File: src/rtl/serial_magnitude_comparator.sv
// Bit-serial unsigned magnitude comparator, MSB-first, one bit per clock, valid/ready on both sides.
// Define SERIAL_CMP_EARLY_EXIT_EN to finish as soon as the first differing bit is seen.
module serial_magnitude_comparator #(
  parameter int WIDTH = 8
) (
  input  logic             clk,
  input  logic             rst_n,
  input  logic             in_valid,
  output logic             in_ready,
  input  logic [WIDTH-1:0] a,
  input  logic [WIDTH-1:0] b,
  output logic             out_valid,
  input  logic             out_ready,
  output logic             smaller,
  output logic             equal,
  output logic             greater
);
  // state | meaning
  // IDLE  | waiting for an operand pair
  // BUSY  | comparing one bit per cycle, MSB first
  // DONE  | result presented until out_ready
  localparam int CW = $clog2(WIDTH) + 1;

  typedef enum logic [1:0] {IDLE, BUSY, DONE} state_t;

  state_t           state_q, state_d;
  logic [WIDTH-1:0] a_sh_q, a_sh_d;
  logic [WIDTH-1:0] b_sh_q, b_sh_d;
  logic [CW-1:0]    cnt_q, cnt_d;
  logic             decided_q, decided_d;
  logic             gt_q, gt_d;
  logic             lt_q, lt_d;
  logic             a_msb, b_msb, first_diff;

  always_ff @(posedge clk or negedge rst_n) begin
    if (!rst_n) begin
      state_q   <= IDLE;
      a_sh_q    <= '0;
      b_sh_q    <= '0;
      cnt_q     <= '0;
      decided_q <= 1'b0;
      gt_q      <= 1'b0;
      lt_q      <= 1'b0;
    end else begin
      state_q   <= state_d;
      a_sh_q    <= a_sh_d;
      b_sh_q    <= b_sh_d;
      cnt_q     <= cnt_d;
      decided_q <= decided_d;
      gt_q      <= gt_d;
      lt_q      <= lt_d;
    end
  end

  always_comb begin
    state_d    = state_q;
    a_sh_d     = a_sh_q;
    b_sh_d     = b_sh_q;
    cnt_d      = cnt_q;
    decided_d  = decided_q;
    gt_d       = gt_q;
    lt_d       = lt_q;
    a_msb      = a_sh_q[WIDTH-1];
    b_msb      = b_sh_q[WIDTH-1];
    first_diff = !decided_q && (a_msb != b_msb);
    case (state_q)
      IDLE: begin
        if (in_valid) begin
          state_d   = BUSY;
          a_sh_d    = a;
          b_sh_d    = b;
          cnt_d     = CW'(WIDTH - 1);
          decided_d = 1'b0;
          gt_d      = 1'b0;
          lt_d      = 1'b0;
        end
      end
      BUSY: begin
        if (first_diff) begin
          decided_d = 1'b1;
          gt_d      = a_msb & ~b_msb;
          lt_d      = ~a_msb & b_msb;
        end
        a_sh_d = a_sh_q << 1;
        b_sh_d = b_sh_q << 1;
        // Counter parks at zero on the final bit so it never wraps.
        if (cnt_q == '0) begin
          state_d = DONE;
        end else begin
          cnt_d = cnt_q - CW'(1);
        end
`ifdef SERIAL_CMP_EARLY_EXIT_EN
        if (first_diff) begin
          state_d = DONE;
        end
`endif
      end
      DONE: begin
        if (out_ready) begin
          state_d = IDLE;
        end
      end
      default: state_d = IDLE;
    endcase
  end

  assign in_ready  = (state_q == IDLE);
  assign out_valid = (state_q == DONE);
  assign smaller   = (state_q == DONE) & lt_q;
  assign greater   = (state_q == DONE) & gt_q;
  assign equal     = (state_q == DONE) & ~decided_q;

endmodule
File: config.mk
export PLATFORM = asap7
export DESIGN_NAME = serial_magnitude_comparator
export DESIGN_NICKNAME = d
export VERILOG_FILES = /design/src/rtl/serial_magnitude_comparator.sv
export SDC_FILE = /design/constraint.sdc
export NUM_CORES = 1
export LEC_CHECK = 0
export BUFFER_PORTS_ARGS = -buffer_cell BUFx3_ASAP7_75t_R
export CAP_MARGIN = 20
export CORE_ASPECT_RATIO = 1.4
export CORE_UTILIZATION = 30
export CORNER = BC
export CTS_CLUSTER_DIAMETER = 10
export DETAILED_ROUTE_END_ITERATION = 16
export GPL_ROUTABILITY_DRIVEN = 0
export GPL_TIMING_DRIVEN = 0
export PLACE_DENSITY = 0.48
export SETUP_SLACK_MARGIN = 5.0
export SLEW_MARGIN = 20
export SYNTH_ARGS = -nofsm -noshare
export SYNTH_HDL_FRONTEND = slang
export SYNTH_SLANG_ARGS = --single-unit
File: constraint.sdc
# times in ps, capacitances in fF
create_clock -name clk -period 210 [get_ports clk]
set_input_delay 10.5 -clock clk [delete_from_list [all_inputs] [get_ports clk]]
set_output_delay 10.5 -clock clk [all_outputs]
set_load 2 [all_outputs]
==> key figures, run 1 <==
Outcome
  • Run status: finished clean

Placed design
  • Port Buffer Count: 24
  • Cell Area, Placed: 25.72 um^2
  • Detailed Place HPWL: 314.2 um

Floorplanning
  • Width of the die: 8.991 um
  • Core ar.: 65.32 um^2
  • Starting Density: 0.3143
  • Top Ports: 25
  • Rows: 35
  • Die area: 106.0 um^2
  • Die Y-Extent: about 12 um

CTS
  • Inserted Clock Buffers: 3
  • Clk pin slew, worst setup/hold paths: 31 ps
  • CTS root buffer: BUFx2
  • CTS sink cnt: 25
  • Worst skew pair latency: 37 ps
  • CTS H-tree depth: 1
  • CTS tree: done
  • Max Root-Sink Buffers: 2

Power and ir drop
  • Power per standard cell area: roughly 40000 mW/mm^2
  • Internal: 663.3 uW
  • Psw: 446.4 uW
  • Clock power frac: 0.073
  • Worst IR drop on VDD: ~5.1 mV
  • Flop pwr share: 0.353
  • Switching Fraction: 0.4023
  • Combinational Power Share: 0.574
  • LEAKAGE: approximately 0.013 uW

Yosys
  • Synth area leaders: DFFASRHQNx1 46%, AOI21x1 9.7%, OA211x2 9.1%
  • Post-Synthesis Cell Area: 20.53 um^2
  • Post-synthesis sequential area ratio: 0.4616
  • Synth unique cells: 31
  • Ys Warns: 1
  • Top cell type's share of synthesized area: 0.4616
  • Cell count after synthesis: ~140
  • Area leader, netlist: DFFASRHQNx1
  • Synth cell count leaders: 25 x DFFASRHQNx1, 20 x INVx1, 17 x AOI21x1, 16 x OA211x2, 14 x OR3x1
  • Syn avg cell area: between 0.1 and 0.15 um^2
  • Seq cells post-synth: 25
  • Most frequent cell after synthesis: DFFASRHQNx1
  • Async SR Flop Fraction: 1.000
  • Most used DFF post-synth: DFFASRHQNx1

Critical path
  • Reg2reg setup slack: around 42 ps
  • Crit. End Element: output pin
  • Cell chain of the critical path: BUFx2 > NAND2x1 > NOR2x1 > BUFx3
  • Crit Path Category: flip-flop to output pin
  • Crit-path slowest cell: DFFASRHQNx1
  • FF-to-FF path depth: 5
  • CP max FO: 10
  • Crit path DAT: 172 ps
  • Worst r2r src: state_q[0]
  • CP Data Required Time: 200 ps
  • Worst reg2reg path endpoint: b_sh_q[6]
  • Critical Path Max Stage Delay: 55 ps
  • CP startpoint kind: flip-flop

Min path
  • Hold crit path type: input pin to flip-flop
  • Hold Crit Depth: 3
  • WHS Endpoint: b_sh_q[0]
  • HP Start: in_valid

Timing
  • Hold Fails Final Rpt: 0
  • Slew Limit Fails: 0
  • Post-layout minimum cycle time: approximately 180 ps
  • Worst-Margin Slew: 83.99 ps
  • Slew headroom: 0.7375
  • Max frequency: about 5.5 GHz
  • RSZ-0062 raised after global routing: no
  • Layout Skew: 3.117 ps
  • Crit share post-route: 0.8695
  • Hold WS: 3.668 ps
  • Final setup fails: 0
  • Fin Setup TNS: 0 ps

Layout
  • Share of layout cells above drive strength 1: 0.4372
  • N_diodes: 0
  • Layout area overhead: 35.58%
  • Design Area, Final: ~28 um^2
  • Layout net count: 236

GRT
  • Largest net degree at the start of global routing: 26
  • Gr usage total: 0.05244
  • First-pass GRT wire length: 709 um
  • Vias in the first global route: 1594
  • GR Overflow Total: 0

Detailed routing
  • Post-route ant nets: 0
  • Pre-antenna DRT Iters: 3
  • Vias/cell: 5.533
  • Remaining DRCs: 0
  • Number of DRC markers in iteration 0: 22
  • Vias: 1577
  • Detailed-route wire length: 428 um
  • DR WL/cell: 1.502 um

Flow run
  • Max-Cap Viols: 0
-- through the flow --
| stage | utilization | setup slack [ps] | instances | power (uW) |
|---|---|---|---|---|
| final | 0.4261 | 27.41 | 285 | 1110 |
| after global routing | 0.4261 | 21.77 | 285 | 1153 |
| after CTS | 0.4261 | 27.02 | 285 | 1118 |
| after detailed placement | 0.3938 | 46.59 | 256 | 1019 |
| after global placement | 0.3938 | 47.74 | 256 | 1014 |
| after floorplan | - | 58.34 | 162 | 923.8 |
-- cell families (layout without fill, tap and decap cells) --
family	Yosys count	in the layout	share of synthesized area
AOI/OAI and AO/OA	46	46	0.2706
and+or+nand+nor	34	34	0.1534
xor gates and xnor gates	2	2	0.01563
DFF	25	25	0.4616
buffers and inverters	30	83	0.09659
other	1	25	0.002131
-- sequential cells by signal (all words and copies together), names as in the netlist --
register	flops
lt_q	1
gt_q	1
cnt_q	4
decided_q	1
state_q	2
a_sh_q	8
b_sh_q	8
-- power groups by stage --
stage	sequential (uW)	combinational, uW	clock (uW)
floorplan	388	535	0
global placement	397	617	0
global route	398	667	87.9
detailed placement	398	620	0
CTS	392	643	82.9
finish	392	637	80.7
-- per-layer routing --
metal	part of all wire	wire (um)	global-route usage
M7	0	0	0
M5	0.028	12	0.01580
M2	0.38	164	0.1080
M4	0.075	32	0.01706
M6	0	0	0
M3	0.51	219	0.1130
-- placed cells by master (no fill, tap or decap), types with 2 or more instances in the layout --
| cell type | Yosys | routed |
|---|---|---|
| INVx1 | 20 | 20 |
| AND4x1 | 3 | 3 |
| BUFx2 | 3 | 32 |
| OA211x2 | 16 | 16 |
| OA21x2 | 2 | 2 |
| DFFASRHQNx1 | 25 | 25 |
| OR2x2 | 3 | 3 |
| OAI22x1 | 2 | 2 |
| OR3x1 | 14 | 14 |
| OAI21x1 | 2 | 2 |
| AOI21x1 | 17 | 17 |
| BUFx3 | 2 | 26 |
| AND2x2 | 2 | 2 |
| AOI211x1 | 2 | 2 |
| BUFx6f | 2 | 2 |
| NOR2x1 | 3 | 3 |
| TIEHIx1 | 1 | 25 |
| NAND2x1 | 3 | 3 |
| AO32x1 | 2 | 2 |
| AND3x1 | 3 | 3 |
-- layout make-up --
type                    count  area, um^2
plain buffers               8      0.9477
flip-flops and latches     25       9.477
clock buffers               4      0.2916
repair buffers             49       3.922
multi-input cells          82       9.025
inverters                  22       1.035
well taps                  70       2.041
fillers                   359       37.49
tie cells                  25       1.094
-- worst max-delay path by stage --
stage / from / to / depth (start not counted)
4_1_cts: state_q[0] / smaller / 4
3_5_place_dp: state_q[0] / b_sh_q[4] / 5
5_1_grt: state_q[0] / smaller / 4
2_1_floorplan: state_q[0] / a_sh_q[1] / 5
3_3_place_gp: state_q[0] / b_sh_q[6] / 5
6_report: state_q[0] / smaller / 4
-- critical path: cells and delay by family, from the launching register on --
| kind | cells | cell delay [ps] |
|---|---|---|
| DFF | 1 | 55 |
| buffers and inverters | 2 | 46 |
| and+or+nand+nor | 2 | 33 |
-- what timing repair did --
item,4_1_cts,5_1_grt
resized for setup,0,0
setup buffers,0,0
hold buffers,25,0
endpoints found under the hold margin,42,0
No activity file was read; power rests on OpenSTA's default activity.
==> inputs of run 2 (changes only) <==
--- a/config.mk
+++ b/config.mk
@@ -14,7 +14,7 @@
 export DETAILED_ROUTE_END_ITERATION = 16
 export GPL_ROUTABILITY_DRIVEN = 0
 export GPL_TIMING_DRIVEN = 0
-export PLACE_DENSITY = 0.48
+export PLACE_DENSITY = 0.5
 export SETUP_SLACK_MARGIN = 5.0
 export SLEW_MARGIN = 20
 export SYNTH_ARGS = -nofsm -noshare
==> constraint.sdc (replaced) <==
# times in ps, capacitances in fF
create_clock -name clk -period 150 [get_ports clk]
set_input_delay 7.5 -clock clk [delete_from_list [all_inputs] [get_ports clk]]
set_output_delay 7.5 -clock clk [all_outputs]
set_load 2 [all_outputs]
==> run 2 against run 1 <==
Effect of this change:
- total power rose by 59%
- critical path depth rose by 2
- clock power rose by 41%
- via count rose by 5.6%
- setup slack got worse by 40 ps
- sequential power rose by 39%
- die area did not move
- the run now ends with negative setup slack unresolved
==> key figures, run 2 (synthesis results as in run 1) <==
Outcome
  • Run status: finished with violations (was finished clean)
  • Failing checks: negative setup slack

Timing
  • Layout Skew: 3.319 ps (was 3.117 ps)
  • Worst-Margin Slew: 91.70 ps (was 83.99 ps)
  • RSZ-0062 raised after global routing: yes (was no)
  • Crit share post-route: 1.087
  • Slew headroom: 0.7134 (was 0.7375)
  • Setup WS post-layout: -13.06 ps (was 27.41 ps)
  • Hold WS: 3.743 ps (was 3.668 ps)
  • Hold Fails Final Rpt: 0 (unchanged)
  • Post-layout minimum cycle time: 163.1 ps
  • Max frequency: 6.133 GHz
  • Final setup fails: 24 (was 0)
  • Slew Limit Fails: 0 (unchanged)

Critical path
  • Crit. End Element: flip-flop (was output pin)
  • Largest delay contributor family on the critical path: compound AO/OA/AOI/OAI gates (was flip-flops)
  • CP Data Required Time: 174 ps (was 200 ps)
  • Crit-path slowest cell: DFFASRHQNx1 (unchanged)
  • WP buf/inv: 3 (was 2)
  • Crit path DAT: 187 ps (was 172 ps)
  • Cell chain of the critical path: BUFx6f > BUFx6f > OA21x2 > BUFx6f > OA211x2 > AOI21x1 (was BUFx2 > NAND2x1 > NOR2x1 > BUFx3)
  • Reg2reg setup slack: -13 ps (was 42 ps)
  • CP max FO: 10 (unchanged)
  • CP startpoint kind: flip-flop (unchanged)
  • Critical Path Max Stage Delay: 47 ps (was 55 ps)
  • Crit-path most repeated cell: BUFx6f
  • Crit Path Category: flip-flop to flip-flop (was flip-flop to output pin)

Power and ir drop
  • Power per standard cell area: 58160 mW/mm^2 (was 39870 mW/mm^2)
  • LEAKAGE: 0.01543 uW (was 0.01296 uW)
  • Worst IR drop on VDD: 10.88 mV (was 5.126 mV)

Layout
  • Most frequent cells in the layout: 37 x BUFx3, 31 x BUFx2, 25 x DFFASRHQNx1, 25 x TIEHIx1, 20 x INVx1 (was 32 x BUFx2, 26 x BUFx3, 25 x DFFASRHQNx1, 25 x TIEHIx1, 20 x INVx1)
  • Layout area overhead: 47.94% (was 35.58%)
  • N_diodes: 0 (unchanged)
  • Share of layout cells above drive strength 1: 0.4957 (was 0.4372)
  • Layout net count: 255 (was 236)
  • Largest registers: a_sh_q: 8 flops, b_sh_q: 8 flops, cnt_q: 4 flops (unchanged)
  • Most common cell after layout, fill and taps aside: BUFx3 (was BUFx2)
  • Fill count: 356 (was 359)

CTS
  • Max Root-Sink Buffers: 2 (unchanged)
  • CTS tree: done (unchanged)
  • CTS sink cnt: 25 (unchanged)
  • CTS H-tree depth: 1 (unchanged)
  • Worst skew pair latency: 37 ps (about the same)
  • CTS root buffer: BUFx2 (unchanged)
  • Inserted Clock Buffers: 3 (unchanged)
  • Clk pin slew, worst setup/hold paths: 32 ps (was 31 ps)

Floorplanning
  • Width of the die: 8.991 um (unchanged)
  • Rows: 35 (unchanged)
  • Top Ports: 25 (unchanged)
  • Die area: 106.0 um^2 (unchanged)
  • Die Y-Extent: 11.79 um (unchanged)
  • Starting Density: 0.3143 (unchanged)
  • Core ar.: 65.32 um^2 (unchanged)

Detailed routing
  • Vias: 1665 (was 1577)
  • DR WL/cell: 1.513 um (was 1.502 um)
  • Detailed-route wire length: 460 um (was 428 um)
  • Remaining DRCs: 0 (unchanged)
  • Vias/cell: 5.477 (was 5.533)
  • Number of DRC markers in iteration 0: 32 (was 22)
  • Post-route ant nets: 0 (unchanged)
  • Pre-antenna DRT Iters: 4 (was 3)

Placed design
  • Port Buffer Count: 24 (unchanged)
  • Detailed Place HPWL: 317.5 um (was 314.2 um)
  • Pre-CTS setup slack: -7.486 ps (was 46.59 ps)

GRT
  • Largest net degree at the start of global routing: 26 (unchanged)
  • Vias in the first global route: 1670 (was 1594)
  • First-pass GRT wire length: 739 um (was 709 um)
  • Gr usage total: 0.05579 (was 0.05244)
  • GR Overflow Total: 0 (unchanged)

Min path
  • Hold crit path type: input pin to flip-flop (unchanged)

Flow run
  • Max-Cap Viols: 0 (unchanged)
[run 2: tightest hold or removal path, delay by kind of cell]
kind | cells | cell delay (ps)
buf+inv | 2 | 23
compound gates | 3 | 26
[run 2: area by class of cell]
type	count	area [um^2]	share of cell area
inverter	22	1.079	0.03553
tap	70	2.041	0.06721
timing repair buffer	68	5.934	0.1954
buffer	8	1.094	0.03601
multi-input combinational	82	9.360	0.3082
clock buffer	4	0.2916	0.009602
tie	25	1.094	0.03601
sequential	25	9.477	0.3121
[run 2: final timing paths]
kind | start | end | cells after the start
max | state_q[1] | a_sh_q[1] | 6
min | a[5] | a_sh_q[5] | 5
max reg2reg | state_q[1] | a_sh_q[1] | 6
min reg2reg | a_sh_q[2] | a_sh_q[2] | 1
max in group asynchronous | rst_n | b_sh_q[7] | 4
min in group asynchronous | rst_n | a_sh_q[2] | 4
[run 2: metrics by stage]
stage / power [uW] / instance area (um^2) / TNS [ps] / std cells / utilization
2_1_floorplan: 1307 / 21.71 / 0 / 162 / -
3_3_place_gp: 1428 / 25.85 / -54.74 / 256 / 0.3958
3_5_place_dp: 1439 / 25.85 / -67.71 / 256 / 0.3958
4_1_cts: 1734 / 29.92 / -215.8 / 301 / 0.4580
5_1_grt: 1830 / 30.37 / -359.8 / 304 / 0.4650
6_report: 1766 / 30.37 / -229.0 / 304 / 0.4650
[run 2: repair_timing]
item / in CTS / in global routing
hold endpoints to repair: 42 / 2
resized for setup: 13 / 6
gates cloned: 2 / 1
pin swaps: 7 / 4
setup endpoints to repair: 23 / 27
hold buffers: 25 / 1
setup buffers: 14 / 1
[run 2: metal layers]
layer | routed length (um) | up-vias | track usage
M2 | 169 | 924 | 0.1154
M7 | 0 | - | 0
M1 | - | 647 | -
M6 | 0 | 0 | 0
M5 | 13 | 0 | 0.01580
M3 | 247 | 74 | 0.1242
M4 | 29 | 20 | 0.01349
[run 2: power breakdown]
group	internal (uW)	leakage [uW]	total [uW]	switching, uW
registers	437	0.00294	544	107
logic	610	0.0123	1110	498
clock network	35.9	0.000174	114	78.3
total	1080	0.0154	1770	684
==> inputs of run 3 (changes only) <==
--- a/config.mk
+++ b/config.mk
@@ -7,7 +7,7 @@
 export LEC_CHECK = 0
 export BUFFER_PORTS_ARGS = -buffer_cell BUFx3_ASAP7_75t_R
 export CAP_MARGIN = 20
-export CORE_ASPECT_RATIO = 1.4
+export CORE_ASPECT_RATIO = 1.5
 export CORE_UTILIZATION = 30
 export CORNER = BC
 export CTS_CLUSTER_DIAMETER = 10
==> run 3 against run 2 <==
Effect of this change:
- the run still ends with negative setup slack unresolved
- die area is 0.21% higher
- first-iteration DRC count is 6.3% lower
- setup slack worse by 1.7 ps
- critical endpoint is now a_sh_q[2]
- largest power group unchanged
- highest routed layer unchanged
==> key figures, run 3 (synthesis results as in run 1) <==
CTS
  • Max Root-Sink Buffers: 2 (unchanged)
  • Inserted Clock Buffers: 3 (unchanged)
  • CTS root buffer: BUFx2 (unchanged)
  • Worst skew pair latency: 37 ps (about the same)
  • CTS sink cnt: 25 (unchanged)
  • Clk pin slew, worst setup/hold paths: 33 ps (was 32 ps)
  • CTS tree: done (unchanged)
  • CTS H-tree depth: 1 (unchanged)

Detailed routing
  • Vias/cell: 5.370 (was 5.477)
  • Wire length on M4: 21 um (was 29 um)
  • Number of DRC markers in iteration 0: 30 (was 32)
  • Pre-antenna DRT Iters: 2 (was 4)
  • WL M3: 258 um (was 247 um)
  • Post-route ant nets: 0 (unchanged)
  • Wire length on M2: 158 um (was 169 um)
  • DR WL/cell: 1.475 um (was 1.513 um)
  • Uppermost routed layer: M5 (unchanged)
  • Detailed-route wire length: 450 um (was 460 um)
  • Remaining DRCs: 0 (unchanged)
  • Vias: 1638 (was 1665)

Timing
  • Hold WS: 2.561 ps (was 3.743 ps)
  • Layout Skew: 4.194 ps (was 3.319 ps)
  • Post-layout minimum cycle time: 164.8 ps (was 163.1 ps)
  • Worst-Margin Slew: 85.62 ps (was 91.70 ps)
  • Final setup fails: 25 (was 24)
  • Hold Fails Final Rpt: 0 (unchanged)
  • Setup WS post-layout: -14.81 ps (was -13.06 ps)
  • RSZ-0062 raised after global routing: yes (unchanged)
  • Max frequency: 6.068 GHz (was 6.133 GHz)
  • Crit share post-route: 1.099 (was 1.087)
  • Slew headroom: 0.7324 (was 0.7134)
  • Slew Limit Fails: 0 (unchanged)

Critical path
  • Largest delay contributor family on the critical path: compound AO/OA/AOI/OAI gates (unchanged)
  • Crit path DAT: 188 ps (was 187 ps)
  • CP max FO: 10 (unchanged)
  • Critical Path Max Stage Delay: 47 ps (about the same)
  • Crit Path Category: flip-flop to flip-flop (unchanged)
  • WP buf/inv: 3 (unchanged)
  • Crit-path most repeated cell: BUFx6f (unchanged)
  • Cell chain of the critical path: BUFx6f > BUFx3 > OA21x2 > BUFx6f > OA211x2 > AOI21x1 (was BUFx6f > BUFx6f > OA21x2 > BUFx6f > OA211x2 > AOI21x1)
  • Crit. End Element: flip-flop (unchanged)
  • Crit-path slowest cell: DFFASRHQNx1 (unchanged)
  • CP Data Required Time: 174 ps (about the same)
  • CP startpoint kind: flip-flop (unchanged)

Placed design
  • Detailed Place HPWL: 323.3 um (was 317.5 um)
  • Port Buffer Count: 24 (unchanged)
  • Cells after DPL: 260 (was 256)
  • Pre-CTS setup slack: -7.761 ps (was -7.486 ps)

GRT
  • Vias in the first global route: 1610 (was 1670)
  • Largest net degree at the start of global routing: 26 (unchanged)
  • First-pass GRT wire length: 750 um (was 739 um)
  • GR Overflow Total: 0 (unchanged)
  • Gr usage total: 0.05517 (was 0.05579)

Floorplanning
  • Width of the die: 8.754 um (was 8.991 um)
  • Top Ports: 25 (unchanged)
  • Die Y-Extent: 12.13 um (was 11.79 um)
  • Starting Density: 0.3069 (was 0.3143)
  • Rows: 37 (was 35)
  • Core ar.: 66.89 um^2 (was 65.32 um^2)
  • Die area: 106.2 um^2 (was 106.0 um^2)

Layout
  • Fill count: 366 (was 356)
  • Layout net count: 252 (was 255)
  • Post-layout instance count excluding filler cells: 305 (was 304)
  • Area of the multi-input gates: 9.142 um^2 (was 9.360 um^2)
  • Final Core Density: 0.4446 (was 0.4650)
  • Share of layout cells above drive strength 1: 0.4805 (was 0.4957)
  • Layout area overhead: 44.88% (was 47.94%)
  • Largest registers: a_sh_q: 8 flops, b_sh_q: 8 flops, cnt_q: 4 flops (unchanged)
  • Register Area: 9.477 um^2 (unchanged)
  • Most frequent cells in the layout: 38 x BUFx3, 31 x BUFx2, 25 x DFFASRHQNx1, 25 x TIEHIx1, 20 x INVx1 (was 37 x BUFx3, 31 x BUFx2, 25 x DFFASRHQNx1, 25 x TIEHIx1, 20 x INVx1)
  • N_diodes: 0 (unchanged)
  • Most common cell after layout, fill and taps aside: BUFx3 (unchanged)

Power and ir drop
  • LEAKAGE: 0.01468 uW (was 0.01543 uW)
  • Power per standard cell area: 56860 mW/mm^2 (was 58160 mW/mm^2)
  • Power Total: 1691 uW (was 1766 uW)
  • Worst IR drop on VDD: 9.428 mV (was 10.88 mV)

Outcome
  • Run status: finished with violations (unchanged)
  • Failing checks: negative setup slack (unchanged)

Min path
  • Hold crit path type: input pin to flip-flop (unchanged)

Flow run
  • Max-Cap Viols: 0 (unchanged)
-- run 3: final timing paths --
| check | from | end | slack, ps | cells after the start |
|---|---|---|---|---|
| max in group asynchronous | rst_n | cnt_q[1] | 116 | 4 |
| hold / removal | a[5] | a_sh_q[5] | 3 | 5 |
| min in group asynchronous | rst_n | a_sh_q[6] | 8 | 4 |
| setup reg to reg | state_q[1] | a_sh_q[2] | -15 | 6 |
| hold reg to reg | a_sh_q[5] | a_sh_q[5] | 40 | 1 |
| setup / recovery | state_q[1] | a_sh_q[2] | -15 | 6 |
-- run 3: per-stage QoR --
stage                     instance area [um^2]  setup TNS (ps)
after global placement                   25.97          -54.64
final                                    29.74          -254.7
after global routing                     29.74          -369.4
after detailed placement                 25.97          -73.23
after floorplan                          21.71               0
after CTS                                28.93          -237.8
-- run 3: tightest hold or removal path: stages --
cell and delay [ps]:
BUFx2 11, BUFx3 12, OAI21x1 4, OA211x2 16, AOI21x1 5
-- run 3: metal layers --
| layer | vias to the layer above | GRT usage |
|---|---|---|
| M7 | - | 0 |
| M6 | 0 | 0 |
| M5 | 0 | 0.01379 |
| M4 | 18 | 0.01082 |
| M3 | 69 | 0.1294 |
| M2 | 910 | 0.1112 |
| M1 | 641 | - |
-- run 3: layout make-up --
| type | count | share of cell area |
|---|---|---|
| inverter | 22 | 0.03529 |
| tie | 25 | 0.03676 |
| tap | 74 | 0.07255 |
| multi-input combinational | 82 | 0.3074 |
| sequential | 25 | 0.3186 |
| timing repair buffer | 65 | 0.1828 |
| buffer | 8 | 0.03676 |
| clock buffer | 4 | 0.009804 |
-- run 3: what timing repair did --
| item | 4_1_cts | 5_1_grt |
|---|---|---|
| setup buffers | 7 | 7 |
| hold endpoints to repair | 42 | 9 |
| endpoints found under the setup margin | 24 | 28 |
| cloned | 1 | 0 |
| hold buffers | 24 | 2 |
| pin swaps | 1 | 1 |
| resized for setup | 5 | 0 |
-- run 3: power breakdown --
group / total (uW) / leakage (uW) / switching [uW] / internal [uW]
clock: 113 / 0.000174 / 77.4 / 36.0
sequential: 545 / 0.00294 / 108 / 437
combinational: 1030 / 0.0116 / 470 / 563
